The PDK used here is IHP SG13G2 with a modified .lib file: the timing, capacitance and power values were changed, while the .lef, .gds and wire RC files are unchanged. All results below are for the modified .lib, and differ from what the original PDK gives.

$ cat config.mk
export PLATFORM = ihp-sg13g2
export DESIGN_NAME = lif_spike_array
export DESIGN_NICKNAME = d
export VERILOG_FILES = /design/src/rtl/lif_spike_array.sv
export SDC_FILE = /design/constraint.sdc
export NUM_CORES = 1
export LEC_CHECK = 0
export BUFFER_PORTS_ARGS = -buffer_cell sg13g2_buf_2
export CORE_MARGIN = 25
export CORE_UTILIZATION = 27
export CTS_BUF_LIST = sg13g2_buf_8
export DETAILED_ROUTE_END_ITERATION = 12
export LIB_FILES = /design/modified/sg13g2_stdcell_typ_1p20V_25C.lib
export SETUP_SLACK_MARGIN = 0.2
export SYNTH_ARGS = -nofsm -noshare
export SYNTH_HDL_FRONTEND = slang
export SYNTH_SLANG_ARGS = --single-unit
$ cat constraint.sdc
create_clock -name clk -period 3.45 [get_ports clk]
set_input_delay 0.1725 -clock clk [delete_from_list [all_inputs] [get_ports clk]]
set_output_delay 0.1725 -clock clk [all_outputs]
set_load 0.005 [all_outputs]
$ cat src/rtl/lif_spike_array.sv
// Multi-channel leaky integrate-and-fire spike generator with shift leak, saturating
// integration, refractory hold and a valid/ready result stage.
module lif_spike_array #(
    parameter int N_CH       = 4,
    parameter int W          = 8,
    parameter int LEAK_SHIFT = 3,
    parameter int REFRAC     = 2,
    parameter int SUB_RESET  = 0
) (
    input  logic                clk,
    input  logic                rst_n,
    input  logic                clear,
    input  logic                in_valid,
    output logic                in_ready,
    input  logic [N_CH*W-1:0]   cur_in,
    input  logic [W-1:0]        threshold,
    output logic                out_valid,
    input  logic                out_ready,
    output logic [N_CH-1:0]     spk_out,
    output logic [N_CH*W-1:0]   v_out
);

    localparam int RW = (REFRAC > 0) ? $clog2(REFRAC + 1) : 1;

    // Clamp a W+2-bit intermediate to the signed W-bit range.
    function automatic logic signed [W-1:0] sat_w(input logic signed [W+1:0] x);
        logic signed [W+1:0] max_v;
        logic signed [W+1:0] min_v;
        max_v = $signed({{3{1'b0}}, {(W-1){1'b1}}});
        min_v = $signed({{3{1'b1}}, {(W-1){1'b0}}});
        if (x > max_v) begin
            sat_w = max_v[W-1:0];
        end else if (x < min_v) begin
            sat_w = min_v[W-1:0];
        end else begin
            sat_w = x[W-1:0];
        end
    endfunction

    // Sign-extend a W-bit value into the W+2-bit working width.
    function automatic logic signed [W+1:0] ext(input logic [W-1:0] x);
        ext = $signed({{2{x[W-1]}}, x});
    endfunction

    logic [N_CH-1:0][W-1:0]  v_r;
    logic [N_CH-1:0][RW-1:0] refrac_r;

    logic [N_CH-1:0][W-1:0]  v_upd_s;
    logic [N_CH-1:0][RW-1:0] refrac_upd_s;
    logic [N_CH-1:0][W-1:0]  v_nxt_s;
    logic [N_CH-1:0][W-1:0]  leak_s;
    logic [N_CH-1:0]         spk_s;
    logic                    accept_s;

    assign in_ready = !out_valid || out_ready;
    assign accept_s = in_valid && in_ready;

    // Per-channel leak, integrate, fire and refractory update for the next timestep.
    always_comb begin
        v_upd_s      = v_r;
        refrac_upd_s = refrac_r;
        v_nxt_s      = v_r;
        leak_s       = v_r;
        spk_s        = {N_CH{1'b0}};
        for (int c = 0; c < N_CH; c++) begin
            leak_s[c]  = $signed(v_r[c]) >>> LEAK_SHIFT;
            v_nxt_s[c] = sat_w(ext(v_r[c]) - ext(leak_s[c]) + ext(cur_in[c*W +: W]));
            if (refrac_r[c] != {RW{1'b0}}) begin
                refrac_upd_s[c] = refrac_r[c] - {{(RW-1){1'b0}}, 1'b1};
                v_upd_s[c]      = v_r[c];
                spk_s[c]        = 1'b0;
            end else if ($signed(v_nxt_s[c]) >= $signed(threshold)) begin
                spk_s[c]        = 1'b1;
                refrac_upd_s[c] = RW'(REFRAC);
                if (SUB_RESET != 0) begin
                    v_upd_s[c] = sat_w(ext(v_nxt_s[c]) - ext(threshold));
                end else begin
                    v_upd_s[c] = {W{1'b0}};
                end
            end else begin
                spk_s[c]        = 1'b0;
                refrac_upd_s[c] = {RW{1'b0}};
                v_upd_s[c]      = v_nxt_s[c];
            end
        end
    end

    // Neuron state and result register; clear beats any accept, stall freezes everything.
    always_ff @(posedge clk or negedge rst_n) begin
        if (!rst_n) begin
            v_r       <= '0;
            refrac_r  <= '0;
            out_valid <= 1'b0;
            spk_out   <= {N_CH{1'b0}};
            v_out     <= {(N_CH*W){1'b0}};
        end else if (clear) begin
            v_r       <= '0;
            refrac_r  <= '0;
            out_valid <= 1'b0;
            spk_out   <= {N_CH{1'b0}};
            v_out     <= {(N_CH*W){1'b0}};
        end else if (accept_s) begin
            v_r       <= v_upd_s;
            refrac_r  <= refrac_upd_s;
            out_valid <= 1'b1;
            spk_out   <= spk_s;
            v_out     <= v_upd_s;
        end else if (out_ready) begin
            out_valid <= 1'b0;
        end else begin
            out_valid <= out_valid;
        end
    end

endmodule

$ cat ihp-sg13g2_excerpts/config.mk
# From ihp-sg13g2/config.mk (excerpt)
# A value set with ?= is a default, which the design's own settings replace.
export DONT_USE_CELLS += \
sg13g2_lgcp_1 \
sg13g2_sighold \
sg13g2_slgcp_1 \
sg13g2_dfrbp_2
export CORE_MARGIN ?= 17.5
export PLACE_DENSITY ?= 0.65
export MIN_ROUTING_LAYER    ?= Metal2
export MAX_ROUTING_LAYER    ?= Metal5
$ cat ihp-sg13g2_excerpts/tech.lef
# From ihp-sg13g2/lef/sg13g2_tech.lef (excerpt)
LAYER Metal2
  TYPE ROUTING ;
  DIRECTION VERTICAL ;
  PITCH 0.48 ;
  WIDTH 0.20 ;
END Metal2
LAYER Metal3
  TYPE ROUTING ;
  DIRECTION HORIZONTAL ;
  PITCH 0.42 ;
  WIDTH 0.20 ;
END Metal3
LAYER Metal4
  TYPE ROUTING ;
  DIRECTION VERTICAL ;
  PITCH 0.48 ;
  WIDTH 0.20 ;
END Metal4
LAYER Metal5
  TYPE ROUTING ;
  DIRECTION HORIZONTAL ;
  PITCH 0.42 ;
  WIDTH 0.20 ;
END Metal5
# From ihp-sg13g2/lef/sg13g2_stdcell.lef (excerpt)
SITE CoreSite
  CLASS CORE ;
  SIZE 0.48 BY 3.78 ;
END CoreSite
$ cat ihp-sg13g2_excerpts/setRC.tcl
# From ihp-sg13g2/setRC.tcl (excerpt)
# Resistance in kohm and capacitance in pF, per um of wire. Final timing uses extracted values instead.
set_layer_rc -layer Metal2 -resistance 2.53519E-03 -capacitance 1.69121E-04
set_layer_rc -layer Metal3 -resistance 1.54329E-03 -capacitance 1.82832E-04
set_layer_rc -layer Metal4 -resistance 6.31424E-04 -capacitance 1.66454E-04
set_layer_rc -layer Metal5 -resistance 6.84051E-04 -capacitance 8.57431E-05
set_wire_rc -signal -resistance 2.07259E-03 -capacitance 1.73072E-04
set_wire_rc -clock -resistance 2.48603E-03 -capacitance 1.44812E-04
$ cat ihp-sg13g2_excerpts/modified/cells.lib
/* modified .lib: these are not the original PDK's values */
/* An excerpt, not the whole library; the values are the modified ones that the flow read. It holds,
   for a selection of cell families, the type with the most instances after synthesis of run 1. Some
   cells of the worst setup path after layout of run 1 are included. Some of that path's arcs have
   their delay table, with only the index points near the path's slews and loads. Where several
   tables fit an arc's edges, the slowest sets its delay; tables that set no delay on this path are
   left out. Further tables are examples, with their first few index points only. Everything else is
   left out. */
/* /design/modified/sg13g2_stdcell_typ_1p20V_25C.lib (modified) */
library (sg13g2_stdcell_typ_1p20V_25C) {
  delay_model : table_lookup;
  capacitive_load_unit (1,pf);
  leakage_power_unit : "1pW";
  time_unit : "1ns";
  voltage_unit : "1V";
  nom_voltage : 1.2;
  power_lut_template (POWER_7x7ds1) {
    variable_1 : input_transition_time;
    variable_2 : total_output_net_capacitance;
  }
  lu_table_template (TIMING_DELAY_7x7ds1) {
    variable_1 : input_net_transition;
    variable_2 : total_output_net_capacitance;
  }
  power_lut_template (passive_POWER_7x1ds1) {
    variable_1 : input_transition_time;
  }
  cell (sg13g2_a21oi_1) {
    area : 9.072;
    cell_leakage_power : 111.043;
    pin (Y) {
      direction : "output";
      function : "!((A1*A2)+B1)";
    }
    pin (A1) {
      direction : "input";
      capacitance : 0.00247141;
    }
    pin (A2) {
      direction : "input";
      capacitance : 0.00250058;
    }
    pin (B1) {
      direction : "input";
      capacitance : 0.0023602;
    }
  }
  cell (sg13g2_a221oi_1) {
    area : 14.5152;
    pin (Y) {
      direction : "output";
      function : "!((A1*A2)+(B1*B2)+C1)";
      timing () {
        related_pin : "B2";
        timing_sense : negative_unate;
        timing_type : combinational;
        when : "(A1 * !A2 * B1 * !C1)";
        cell_rise (TIMING_DELAY_7x7ds1) {
          index_1 ("0.0186, 0.0966");
          index_2 ("0.001, 0.0234");
          values ( \
            "0.15027, 0.42966", \
            "0.190774, 0.472626" \
          );
        }
      }
    }
    pin (A1) {
      direction : "input";
      capacitance : 0.00243257;
    }
    pin (A2) {
      direction : "input";
      capacitance : 0.00246203;
    }
    pin (B1) {
      direction : "input";
      capacitance : 0.00239811;
    }
    pin (B2) {
      direction : "input";
      capacitance : 0.00247688;
    }
    pin (C1) {
      direction : "input";
      capacitance : 0.00234184;
    }
  }
  cell (sg13g2_and2_1) {
    area : 9.072;
    cell_leakage_power : 112.84;
    pin (X) {
      direction : "output";
      function : "(A*B)";
      timing () {
        related_pin : "A";
        timing_sense : positive_unate;
        timing_type : combinational;
        cell_rise (TIMING_DELAY_7x7ds1) {
          index_1 ("0.0186, 0.0966");
          index_2 ("0.001, 0.0234, 0.039");
          values ( \
            "0.0596677, 0.121574, 0.160907", \
            "0.0886385, 0.151421, 0.190685" \
          );
        }
      }
    }
    pin (A) {
      direction : "input";
      capacitance : 0.00277139;
    }
    pin (B) {
      direction : "input";
      capacitance : 0.00276437;
    }
  }
  cell (sg13g2_buf_1) {
    area : 7.2576;
    cell_leakage_power : 69.4997;
    pin (X) {
      direction : "output";
      function : "A";
    }
    pin (A) {
      direction : "input";
      capacitance : 0.00187861;
    }
  }
  cell (sg13g2_buf_2) {
    area : 9.072;
    pin (X) {
      direction : "output";
      function : "A";
      timing () {
        related_pin : "A";
        timing_sense : positive_unate;
        timing_type : combinational;
        cell_rise (TIMING_DELAY_7x7ds1) {
          index_1 ("0.0186, 0.0966, 0.174, 0.3294");
          index_2 ("0.001, 0.0468");
          values ( \
            "0.0577503, 0.129988", \
            "0.0963137, 0.169665", \
            "0.121265, 0.196142", \
            "0.157376, 0.236609" \
          );
        }
      }
    }
    pin (A) {
      direction : "input";
      capacitance : 0.00217399;
    }
  }
  cell (sg13g2_dfrbpq_1) {
    area : 48.9888;
    cell_leakage_power : 280.784;
    pin (Q) {
      direction : "output";
      function : "IQ";
    }
    pin (CLK) {
      direction : "input";
      capacitance : 0.00268659;
      internal_power () {
        rise_power (passive_POWER_7x1ds1) {
          index_1 ("0.0186, 0.0966");
          values ( \
            "0.00983165, 0.00948784" \
          );
        }
      }
    }
    pin (D) {
      direction : "input";
      capacitance : 0.00137703;
    }
    pin (RESET_B) {
      direction : "input";
      capacitance : 0.00493406;
    }
    ff (IQ,IQN) {
      clear : "RESET_B'";
      clocked_on : "CLK";
      next_state : "D";
    }
  }
  cell (sg13g2_dfrbpq_2) {
    area : 50.8032;
    pin (Q) {
      direction : "output";
      function : "IQ";
      timing () {
        related_pin : "CLK";
        timing_sense : non_unate;
        timing_type : rising_edge;
        cell_rise (TIMING_DELAY_7x7ds1) {
          index_1 ("0.0186, 0.0966");
          index_2 ("0.001, 0.0468");
          values ( \
            "0.16078, 0.229675", \
            "0.196827, 0.265714" \
          );
        }
      }
    }
    pin (CLK) {
      direction : "input";
      capacitance : 0.00269569;
    }
    pin (D) {
      direction : "input";
      capacitance : 0.00138058;
    }
    pin (RESET_B) {
      direction : "input";
      capacitance : 0.0049768;
    }
    ff (IQ,IQN) {
      clear : "RESET_B'";
      clocked_on : "CLK";
      next_state : "D";
    }
  }
  cell (sg13g2_inv_1) {
    area : 5.4432;
    cell_leakage_power : 52.9227;
    pin (Y) {
      direction : "output";
      function : "!(A)";
      timing () {
        related_pin : "A";
        timing_sense : negative_unate;
        timing_type : combinational;
        cell_rise (TIMING_DELAY_7x7ds1) {
          index_1 ("0.0186, 0.0966, 0.174");
          index_2 ("0.001, 0.0234, 0.039");
          values ( \
            "0.0220042, 0.0908397, 0.137107", \
            "0.0426217, 0.136296, 0.184406", \
            "0.0529215, 0.172302, 0.226024" \
          );
        }
      }
    }
    pin (A) {
      direction : "input";
      capacitance : 0.00298215;
    }
  }
  cell (sg13g2_mux2_1) {
    area : 18.144;
    cell_leakage_power : 197.071;
    pin (X) {
      direction : "output";
      function : "(!S*A0)+(S*A1)";
    }
    pin (A0) {
      direction : "input";
      capacitance : 0.00297519;
    }
    pin (A1) {
      direction : "input";
      capacitance : 0.00308653;
    }
    pin (S) {
      direction : "input";
      capacitance : 0.00540383;
    }
  }
  cell (sg13g2_mux2_2) {
    area : 19.9584;
    pin (X) {
      direction : "output";
      function : "(!S*A0)+(S*A1)";
      timing () {
        related_pin : "A1";
        timing_sense : positive_unate;
        timing_type : combinational;
        cell_fall (TIMING_DELAY_7x7ds1) {
          index_1 ("0.0186, 0.0966, 0.174");
          index_2 ("0.001, 0.0468, 0.078");
          values ( \
            "0.1815, 0.318695, 0.379321", \
            "0.232965, 0.370701, 0.432058", \
            "0.275926, 0.416806, 0.478094" \
          );
        }
      }
    }
    pin (A0) {
      direction : "input";
      capacitance : 0.00296613;
    }
    pin (A1) {
      direction : "input";
      capacitance : 0.00307654;
    }
    pin (S) {
      direction : "input";
      capacitance : 0.00539513;
    }
  }
  cell (sg13g2_nand2_1) {
    area : 7.2576;
    cell_leakage_power : 68.2463;
    pin (Y) {
      direction : "output";
      function : "!(A*B)";
    }
    pin (A) {
      direction : "input";
      capacitance : 0.00279935;
    }
    pin (B) {
      direction : "input";
      capacitance : 0.00288878;
    }
  }
  cell (sg13g2_nand4_1) {
    area : 10.8864;
    pin (Y) {
      direction : "output";
      function : "!(A*B*C*D)";
      timing () {
        related_pin : "D";
        timing_sense : negative_unate;
        timing_type : combinational;
        cell_fall (TIMING_DELAY_7x7ds1) {
          index_1 ("0.0966, 0.174, 0.3294");
          index_2 ("0.001, 0.0234");
          values ( \
            "0.17407, 0.463976", \
            "0.2024, 0.501498", \
            "0.243984, 0.566424" \
          );
        }
      }
    }
    pin (A) {
      direction : "input";
      capacitance : 0.0027849;
    }
    pin (B) {
      direction : "input";
      capacitance : 0.00292003;
    }
    pin (C) {
      direction : "input";
      capacitance : 0.0029382;
    }
    pin (D) {
      direction : "input";
      capacitance : 0.00290936;
    }
  }
  cell (sg13g2_nor2_1) {
    area : 7.2576;
    cell_leakage_power : 64.6803;
    pin (Y) {
      direction : "output";
      function : "!(A+B)";
    }
    pin (A) {
      direction : "input";
      capacitance : 0.00246295;
    }
    pin (B) {
      direction : "input";
      capacitance : 0.00236444;
    }
  }
  cell (sg13g2_nor4_2) {
    area : 21.7728;
    pin (Y) {
      direction : "output";
      function : "!(A+B+C+D)";
      timing () {
        related_pin : "D";
        timing_sense : negative_unate;
        timing_type : combinational;
        cell_fall (TIMING_DELAY_7x7ds1) {
          index_1 ("0.0186, 0.0966");
          index_2 ("0.001, 0.0468");
          values ( \
            "0.0216945, 0.0700519", \
            "0.0434985, 0.113113" \
          );
        }
      }
    }
    pin (A) {
      direction : "input";
      capacitance : 0.00466469;
    }
    pin (B) {
      direction : "input";
      capacitance : 0.0046309;
    }
    pin (C) {
      direction : "input";
      capacitance : 0.00459437;
    }
    pin (D) {
      direction : "input";
      capacitance : 0.00448252;
    }
  }
  cell (sg13g2_o21ai_1) {
    area : 9.072;
    cell_leakage_power : 79.7832;
    pin (Y) {
      direction : "output";
      function : "!((A1+A2)*B1)";
      timing () {
        related_pin : "A2";
        timing_sense : negative_unate;
        timing_type : combinational;
        cell_rise (TIMING_DELAY_7x7ds1) {
          index_1 ("0.0186, 0.0966, 0.174");
          index_2 ("0.001, 0.0234, 0.039");
          values ( \
            "0.0818773, 0.30291, 0.45323", \
            "0.123056, 0.352789, 0.503602", \
            "0.151959, 0.401513, 0.55294" \
          );
        }
      }
      internal_power () {
        related_pin : "B1";
        rise_power (POWER_7x7ds1) {
          index_1 ("0.0186, 0.0966");
          index_2 ("0.001, 0.0234, 0.039");
          values ( \
            "0.00108747, 0.00141724, 0.00141235", \
            "0.000988987, 0.00126568, 0.00129071" \
          );
        }
      }
    }
    pin (A1) {
      direction : "input";
      capacitance : 0.00374242;
    }
    pin (A2) {
      direction : "input";
      capacitance : 0.00370807;
    }
    pin (B1) {
      direction : "input";
      capacitance : 0.00356269;
    }
  }
  cell (sg13g2_or2_1) {
    area : 9.072;
    cell_leakage_power : 111.448;
    pin (X) {
      direction : "output";
      function : "(A+B)";
      timing () {
        related_pin : "A";
        timing_sense : positive_unate;
        timing_type : combinational;
        cell_rise (TIMING_DELAY_7x7ds1) {
          index_1 ("0.0186, 0.0966, 0.174");
          index_2 ("0.001, 0.0234, 0.039");
          values ( \
            "0.0772224, 0.167607, 0.22711", \
            "0.128137, 0.219238, 0.278814", \
            "0.160971, 0.253264, 0.312783" \
          );
        }
      }
    }
    pin (A) {
      direction : "input";
      capacitance : 0.00185156;
    }
    pin (B) {
      direction : "input";
      capacitance : 0.00172284;
    }
  }
  cell (sg13g2_xnor2_1) {
    area : 14.5152;
    cell_leakage_power : 142.18;
    pin (Y) {
      direction : "output";
      function : "!(A^B)";
      timing () {
        related_pin : "A";
        timing_sense : non_unate;
        timing_type : combinational;
        cell_rise (TIMING_DELAY_7x7ds1) {
          index_1 ("0.0186, 0.0966, 0.174");
          index_2 ("0.001, 0.0234");
          values ( \
            "0.0663632, 0.227426", \
            "0.0999641, 0.266671", \
            "0.120838, 0.300568" \
          );
        }
      }
      internal_power () {
        related_pin : "B";
        rise_power (POWER_7x7ds1) {
          index_1 ("0.0186, 0.0966, 0.174");
          index_2 ("0.001, 0.0234");
          values ( \
            "0.00620463, 0.00617885", \
            "0.00594163, 0.00606459", \
            "0.00594598, 0.00607547" \
          );
        }
      }
    }
    pin (A) {
      direction : "input";
      capacitance : 0.00618397;
    }
    pin (B) {
      direction : "input";
      capacitance : 0.00559714;
    }
  }
}
# results with the modified .lib
* Word level (Yosys, flattened, before mapping) *
Cells that the tools add are included.

storage, ports and cells
  register bits = 77
  bits of input ports = 45
  output and inout bits = 38

cells by class
  $add $sub $neg = 12
  order comparisons = 12
  mux-type cells = 41
  reduce and logical (&&, ||, !) cells = 9

operators by type and width
  cell                 count
  $mux 8               18
  $mux 32              2
  $add 9x8->10         4
  $gt 10x8->1 const B  4
  $lt 10x8->1 const B  4
  $sub 8x5->9          4
  $ge 8x8->1           4
  $mux 2               8
  $mux 1               11
  $reduce_bool 2->1    5
  $mux 4               2
  $sub 2x1->2 const B  4
  $reduce_bool 3->1    1
  $logic_and 1x1->1    1
  $logic_not 1->1      1
  $logic_or 1x1->1     1

* Logic depth before layout (Yosys ltp) *
Gate-level depths: netlist of run 1.

  depth in word-level cells = 10
  depth in mapped cells = 18
  depth with buffers taken out = 14

* Least setup slack after synthesis of run 1 *
No wires, ideal clock.

  path type = reg-to-reg
  from = reg v_out[24] (netlist name)
  to = reg v_out[31]
  library setup time = 133 ps
  data arrival time = 2982 ps
  data required time = 3317 ps
  slack = 335 ps
  stages on the path, launching flop included = 18
  cell sequence = dfrbpq_1 -> buf_2 -> o21ai_1 -> a221oi_1 -> o21ai_1 -> nand2_1 -> o21ai_1 -> nand4_1 -> xnor2_1 -> a21oi_1 -> o21ai_1 -> a22oi_1 -> o21ai_1 -> a221oi_1 -> buf_2 -> or2_1 -> buf_1 -> o21ai_1

RTL lines
  what                  line  text
  to (signal assigned)  95    v_out <= {(N_CH*W){1'b0}};
  to (signal assigned)  101   v_out <= {(N_CH*W){1'b0}};
  to (signal assigned)  107   v_out <= v_upd_s;
  to (decl)             20    output logic [N_CH*W-1:0] v_out

* Cells and area after synthesis of run 1, for the excerpt's cell types *
instances and area
  cell              count  area of all instances (sq um)
  nand2_1           116    841.9
  o21ai_1           115    1043.3
  nor2_1            92     667.7
  a21oi_1           86     780.2
  buf_1             82     595.1
  xnor2_1           65     943.5
  inv_1             58     315.7
  dfrbpq_1          45     2204.5
  a221oi_1          31     450.0
  and2_1            20     181.4
  nand4_1           14     152.4
  or2_1             14     127.0
  mux2_1            7      127.0
  buf_2             7      63.5
  other types (15)  254    2829.6
  all cells         1006   11322.8

* Cell delays on the worst setup path of the routed design of run 1 *
With extracted wires. A load is pins plus wire; the timer also models wire resistance, so a delay can differ from the table's value at that load.

launch
  path type = reg-to-reg
  launch clock arrival = 0.1702 ns

arc by arc
  cell      timing arc  edge in and out  wire delay to the input (ns)  input transition (ns)  load capacitance (pF)  cell delay (ns)
  dfrbpq_2  CLK -> Q    rise -> rise     0.0000                        0.0282                 0.0223                 0.1970
  xnor2_1   A -> Y      rise -> rise     0.0004                        0.0549                 0.0082                 0.1346
  xnor2_1   B -> Y      rise -> rise     0.0001                        0.1173                 0.0084                 0.1571
  buf_2     A -> X      rise -> rise     0.0001                        0.1318                 0.0158                 0.1315
  a221oi_1  B2 -> Y     rise -> fall     0.0001                        0.0475                 0.0062                 0.1168
  o21ai_1   A2 -> Y     fall -> rise     0.0001                        0.1306                 0.0092                 0.2228
  nand4_1   D -> Y      rise -> fall     0.0002                        0.1872                 0.0072                 0.2895
  a221oi_1  A2 -> Y     fall -> rise     0.0001                        0.2110                 0.0086                 0.3460
  buf_2     A -> X      rise -> rise     0.0001                        0.2494                 0.0106                 0.1548
  nor4_2    D -> Y      rise -> fall     0.0001                        0.0431                 0.0050                 0.0334
  mux2_2    A1 -> X     fall -> fall     0.0000                        0.0420                 0.0191                 0.2512
  nor4_2    D -> Y      fall -> rise     0.0002                        0.0919                 0.0090                 0.1228
  nor4_2    B -> Y      rise -> fall     0.0001                        0.1279                 0.0074                 0.0725
  a221oi_1  B2 -> Y     fall -> rise     0.0001                        0.0542                 0.0125                 0.3124
  o21ai_1   A1 -> Y     rise -> fall     0.0001                        0.3171                 0.0065                 0.2024
  a21o_1    A1 -> X     fall -> fall     0.0001                        0.1297                 0.0189                 0.2554
  a21o_1    A2 -> X     fall -> fall     0.0004                        0.1048                 0.0029                 0.1956

at the end point
  data arrival time = 3.3684 ns
  data required time = 3.5076 ns
  slack = 0.1392 ns

# results with the modified .lib
==> results of run 1 <==
critical path: cells and delay by family, from the launching register on:
family,cells,cell delay [ps]
compound gates,7,1660
xor+xnor,2,290
buf+inv,2,280
flops,1,200
mux,1,250
simple gates,4,510
cell usage in the layout, fill, tap and decap left out, drive strengths merged, types with 14 or more instances in the layout:
master	netlist	layout
xnor2	65	65
a21oi	86	86
o21ai	115	115
inv	58	61
a221oi	31	31
xor2	21	21
nand4	14	14
a22oi	23	23
nor2	92	92
and2	20	20
nor2b	17	17
buf	90	250
or2	14	14
nand2	117	117
nor4	15	15
nand3	34	34
nor3	34	34
a21o	45	45
nand2b	21	21
dfrbpq	45	45
what timing repair did:
| action | CTS | global route |
|---|---|---|
| pin swaps | 19 | 80 |
| setup endpoints to repair | 27 | 38 |
| hold buffers | 0 | 0 |
| cloned | 0 | 0 |
| setup buffers | 13 | 67 |
| gates resized for setup | 7 | 38 |
final timing paths:
check | startpoint | to | slack [ps] | depth (start not counted)
setup / recovery | v_out[17] | v_out[17] | 140 | 16
hold / removal | clear | refrac_r[1] | 190 | 2
setup reg to reg | v_out[17] | v_out[17] | 140 | 16
hold reg to reg | v_out[9] | v_out[9] | 340 | 2
max in group asynchronous | rst_n | v_out[17] | 2410 | 4
min in group asynchronous | rst_n | v_out[13] | 270 | 1
kinds of logic after synthesis:
family | share of synthesized area (%)
AND/OR/NAND/NOR | 32.3
XOR/XNOR | 11.0
buffers and inverters | 8.73
AO/OA/AOI/OAI | 27.3
multiplexers | 1.12
flip-flops | 19.5
metrics by stage:
stage                     setup WS (ps)  std cells  hold WS (ps)  TNS [ps]
after floorplan                     335       1006           266         0
after global placement            -38.3       1077           329      -112
after detailed placement          -31.7       1077           328      -114
after CTS                           200       1102           178         0
after global routing              -81.8       1169           194      -288
final                               139       1169           189         0
metal layers:
layer   vias up  wire [um]
Metal2     3457      15600
Metal4        2       1030
Metal3      199      13000
Metal1     3842          -
Metal5        -          3
power groups by stage:
| stage | combinational (mW) | sequential [mW] | clock (mW) |
|---|---|---|---|
| finish | 3.49 | 1.03 | 0.234 |
| CTS | 3.17 | 1.03 | 0.240 |
| global placement | 3.06 | 1.03 | 0 |
| global route | 3.93 | 1.06 | 0.256 |
| detailed placement | 3.10 | 1.04 | 0 |
| floorplan | 2.34 | 0.935 | 0 |
area by class of cell:
| cell class | instances | area [um2] |
|---|---|---|
| clock buffers | 9 | 212 |
| clock inverters | 3 | 16.3 |
| fillers | 2848 | 27800 |
| inverters | 58 | 316 |
| multi-input cells | 813 | 8320 |
| flip-flops and latches | 45 | 2220 |
| repair buffers | 241 | 1940 |
flip-flops by register name (all words and copies together) (netlist names):
name	count
out_valid	1
refrac_r	8
spk_out	4
v_out	32
==> flow_summary.toml, run 1 <==
[run_status]
status = "finished clean"

[pwr]
p_per_area_nw_per_um2 = 365
p_switching_mw = 2.67
peakVddDrop_uv = 14100
pwr-share-clk_pct = 4.9
switching_share_pct = 56.2
p_int_mw = 2.08
seqPwrFrac_pct = 21.7
leakagePower_nw = 1200
p_comb_share_pct = 73.4
power.total_mw = 4.75

[synth]
yosysMostFrequentCell = "nand2_1"
synth_common_cells = "nand2_1 (116), o21ai_1 (115), nor2_1 (92), a21oi_1 (86), buf_1 (82)"
synth-seq-cells = 45
synth_cell_type_count = 29
synth_seq_area_share_pct = 19.5
synth.avg_cell_area_um2 = 11.3
synthDominantCellAreaShare_pct = 19.5
syn-num-nets = 1051
ys_warn_count = 1
synth_largest_area_cell = "dfrbpq_1"
synth_area_leaders = "dfrbpq_1 (19%), o21ai_1 (9.2%), xnor2_1 (8.3%), nand2_1 (7.4%), a21oi_1 (6.9%)"
synth_top_flop_cell = "dfrbpq_1"
synth_cells = 1006
synth_area_um2 = 11300

[grt]
grt_util_all_layers_pct = 5.63
busiest_layer = "Metal2"
grt_pass1_vias = 7070
overflow = 0
grt_pass1_wl_um = 44000
metal4_usage_pct = 0.0200
metal3_usage_pct = 9.06
grt_max_degree = 9
antenna_found_initial = 0
use_metal2_pct = 13.9

[placed_design]
gp_congestion = 0.499
dpl-instance-area_um2 = 12000
dp_hpwl_um = 23500
port-buffer-count = 82

[drt]
ant_nets = 0
vias_per_cell = 6.42
wl_per_cell_um = 25.4
via_count = 7500
drc = 0
drtIter0Drc = 501
totalWireLength_um = 29600
first_pass_iters = 5

[timing]
period_needed_ps = 3310
max_freq_mhz = 302
finalClockSkew_ps = 3.47
finalSetupViolations = 0
rsz0062_at_grt = "yes"
drv_fanout = 0
slew_headroom_pct = 81.0
hold_viol = 0
min_period_over_period_pct = 96.0
worst_slew_pin_slew_ps = 477
maxSlewViolCount = 0

[cells_and_area]
drive_gt1_share_pct = 12.8
fin_area_um2 = 13000
fin_nets = 1213
fin_util_pct = 31.9
syn2layout_area_growth_pct = 15.0
num_antenna_cells = 0

[worst_setup_path]
criticalPathCategory = "register to register"
worstPathCellList = "xnor2_1 > xnor2_1 > buf_2 > a221oi_1 > o21ai_1 > nand4_1 > a221oi_1 > buf_2 > nor4_2 > mux2_2 > nor4_2 > nor4_2 > a221oi_1 > o21ai_1 > a21o_1 > a21o_1"
max_stage_delay_ps = 350
cp_data_required_time_ps = 3510
crit_path_end_kind = "register"
cp-start-kind = "register"
worstPathMaxFanout = 5
slowest_stage = "a221oi_1"
crit_arrival_ps = 3370

[floorplanning]
die_area_um2 = 64900
die_h_um = 255
taps = 0
boundaryPins = 83
initial_core_util_pct = 27.7
core_um2 = 40900
die_w_um = 255
rows = 53

[clocking]
cts_made_buffers = 9
h-tree-depth = 3
cts_buffer_depth = 2
insertion_delay_ps = 170
cts_tree = "built"
clkTransAtPathRegs_ps = 30
clock-sinks = 45
root_buffer = "buf_8"

[min_path]
hold_path_class = "input pin to register"

[run]
drv_cap = 0
(Power assumes the default switching activity.)
==> inputs of run 2 (changes only) <==
--- a/config.mk
+++ b/config.mk
@@ -11,6 +11,7 @@
 export CTS_BUF_LIST = sg13g2_buf_8
 export DETAILED_ROUTE_END_ITERATION = 12
 export LIB_FILES = /design/modified/sg13g2_stdcell_typ_1p20V_25C.lib
+export REMOVE_ABC_BUFFERS = 1
 export SETUP_SLACK_MARGIN = 0.2
 export SYNTH_ARGS = -nofsm -noshare
 export SYNTH_HDL_FRONTEND = slang
# results with the modified .lib
==> flow_summary.toml, run 2 (synthesized netlist as in run 1, its figures left out) <==
[min_path]
hold_path_class = "input pin to asynchronous set/reset pin"

[clocking]
insertion_delay_ps = 170
clock-sinks = 45
cts_made_buffers = 9
clkTransAtPathRegs_ps = 30
holdBufCountCts = 0
cts_tree = "built"
h-tree-depth = 3
cts_buffer_depth = 2
root_buffer = "buf_8"

[placed_design]
dp_hpwl_um = 23700
place_ws_ps = -39.2
dp.cells = 1083
gp_congestion = 0.508
dpl-instance-area_um2 = 12000
port-buffer-count = 82

[worst_setup_path]
cp_data_required_time_ps = 3500
cp-start-kind = "register"
r2r-end = "v_out[15]"
crit_arrival_ps = 3340
crit_start = "v_out[12]"
crit_path_end_kind = "register"
ff2ff_setup_slack_ps = 160
ff2ff_path_depth = 22
r2r-start = "v_out[12]"
worstPathMaxFanout = 6
cp-endpoint = "v_out[15]"
criticalPathCategory = "register to register"

[floorplanning]
taps = 0
boundaryPins = 83
core_um2 = 40900
die_area_um2 = 64900
rows = 53
initial_core_util_pct = 27.7
die_h_um = 255
die_w_um = 255

[timing]
rsz0062_at_grt = "yes"
drv_fanout = 0
fin_setup_tns_ps = 0
finalSetupViolations = 0
finalClockSkew_ps = 4.55
max_freq_mhz = 304
worst_slew_pin_slew_ps = 443
min_period_over_period_pct = 95.2
maxSlewViolCount = 0
layout_setup_ws_ps = 165
hold_viol = 0
slew_headroom_pct = 82.3
period_needed_ps = 3290

[grt]
grt_pass1_vias = 7142
antenna_found_initial = 0
grt_pass1_wl_um = 45400
grt_util_all_layers_pct = 5.78
overflow = 0
grt_max_degree = 9

[pwr]
peakVddDrop_uv = 9560
p_comb_share_pct = 74.1
power.total_mw = 4.86
switching_share_pct = 55.8
p_switching_mw = 2.71
seqPwrFrac_pct = 21.1
p_per_area_nw_per_um2 = 369
p_int_mw = 2.15
pwr-share-clk_pct = 4.8
leakagePower_nw = 1200

[drt]
wl_per_cell_um = 25.2
totalWireLength_um = 29800
wl_metal3_um = 12900
drtIter0Drc = 522
wirelength_metal2_um = 15600
first_pass_iters = 5
vias_per_cell = 6.42
wl_metal4_um = 1310
drc = 0
ant_nets = 0
via_count = 7613

[cells_and_area]
final_cell_mix = "buf_1 (153), o21ai_1 (115), nand2_1 (112), buf_2 (102), nor2_1 (91)"
top_regs = "v_out x32, refrac_r x8, spk_out x4"
largest_reg_flops = 32
fin_nets = 1230
fin_area_um2 = 13200
layout.cells.non_filler = 1186
regMostFlops = "v_out"
syn2layout_area_growth_pct = 16.4
drive_gt1_share_pct = 12.6
num_antenna_cells = 0
layout.cells.most_common = "buf_1"

[run]
drv_cap = 0

[run_status]
status = "finished clean"
-- run 2: cell type report --
type / instances / area, um2
clock buffer: 9 / 212
clock inverter: 3 / 16.3
fill: 2847 / 27700
inverter: 58 / 318
multi-input combinational: 813 / 8310
sequential: 45 / 2210
timing repair buffer: 258 / 2110
-- run 2: worst min path at each step --
stage                      end  slack, ps
floorplan           spk_out[3]        220
global placement    spk_out[0]        320
detailed placement  spk_out[0]        320
CTS                   v_out[9]        160
global route          v_out[9]        150
finish                v_out[9]        170
-- run 2: stage by stage --
stage,utilization (%),hold WS [ps]
6_report,32.2,173
5_1_grt,32.2,151
4_1_cts,30.7,160
3_5_place_dp,29.4,325
3_3_place_gp,29.4,322
2_1_floorplan,-,225
-- run 2: repair_timing --
action | CTS | global route
setup buffers | 37 | 54
endpoints found under the hold margin | 0 | 0
pin swaps | 28 | 77
gates resized for setup | 10 | 37
endpoints found under the setup margin | 27 | 38
-- run 2: layer usage --
metal | GRT usage [%] | vias to the layer above | part of all wire, %
Metal3 | 8.96 | 266 | 43
Metal5 | 0 | - | 0.067
Metal4 | 0.0599 | 4 | 4.4
Metal1 | - | 3872 | -
Metal2 | 14.7 | 3471 | 52
-- run 2: worst max-delay path, cell delays in order (launching register included) --
cell and delay [ps]:
dfrbpq_1 260, buf_2 150, a21o_1 170, a21oi_1 120, nand3b_1 200, nand2_1 150
buf_1 140, nor4_2 230, or4_1 200, or3_1 130, nand4_1 200, a221oi_1 250
nor2_1 80, o21ai_1 160, buf_1 110, buf_1 60, buf_1 70, buf_1 70
buf_1 60, buf_1 70, a21oi_1 80, nor3_1 90, a21o_1 120
-- run 2: power groups by stage --
| stage | Combinational [mW] | Clock [mW] | Sequential (mW) |
|---|---|---|---|
| 3_3_place_gp | 3.07 | 0 | 1.03 |
| 4_1_cts | 3.25 | 0.238 | 1.03 |
| 3_5_place_dp | 3.13 | 0 | 1.03 |
| 2_1_floorplan | 2.14 | 0 | 1.05 |
| 5_1_grt | 4.07 | 0.258 | 1.05 |
| 6_report | 3.60 | 0.232 | 1.03 |
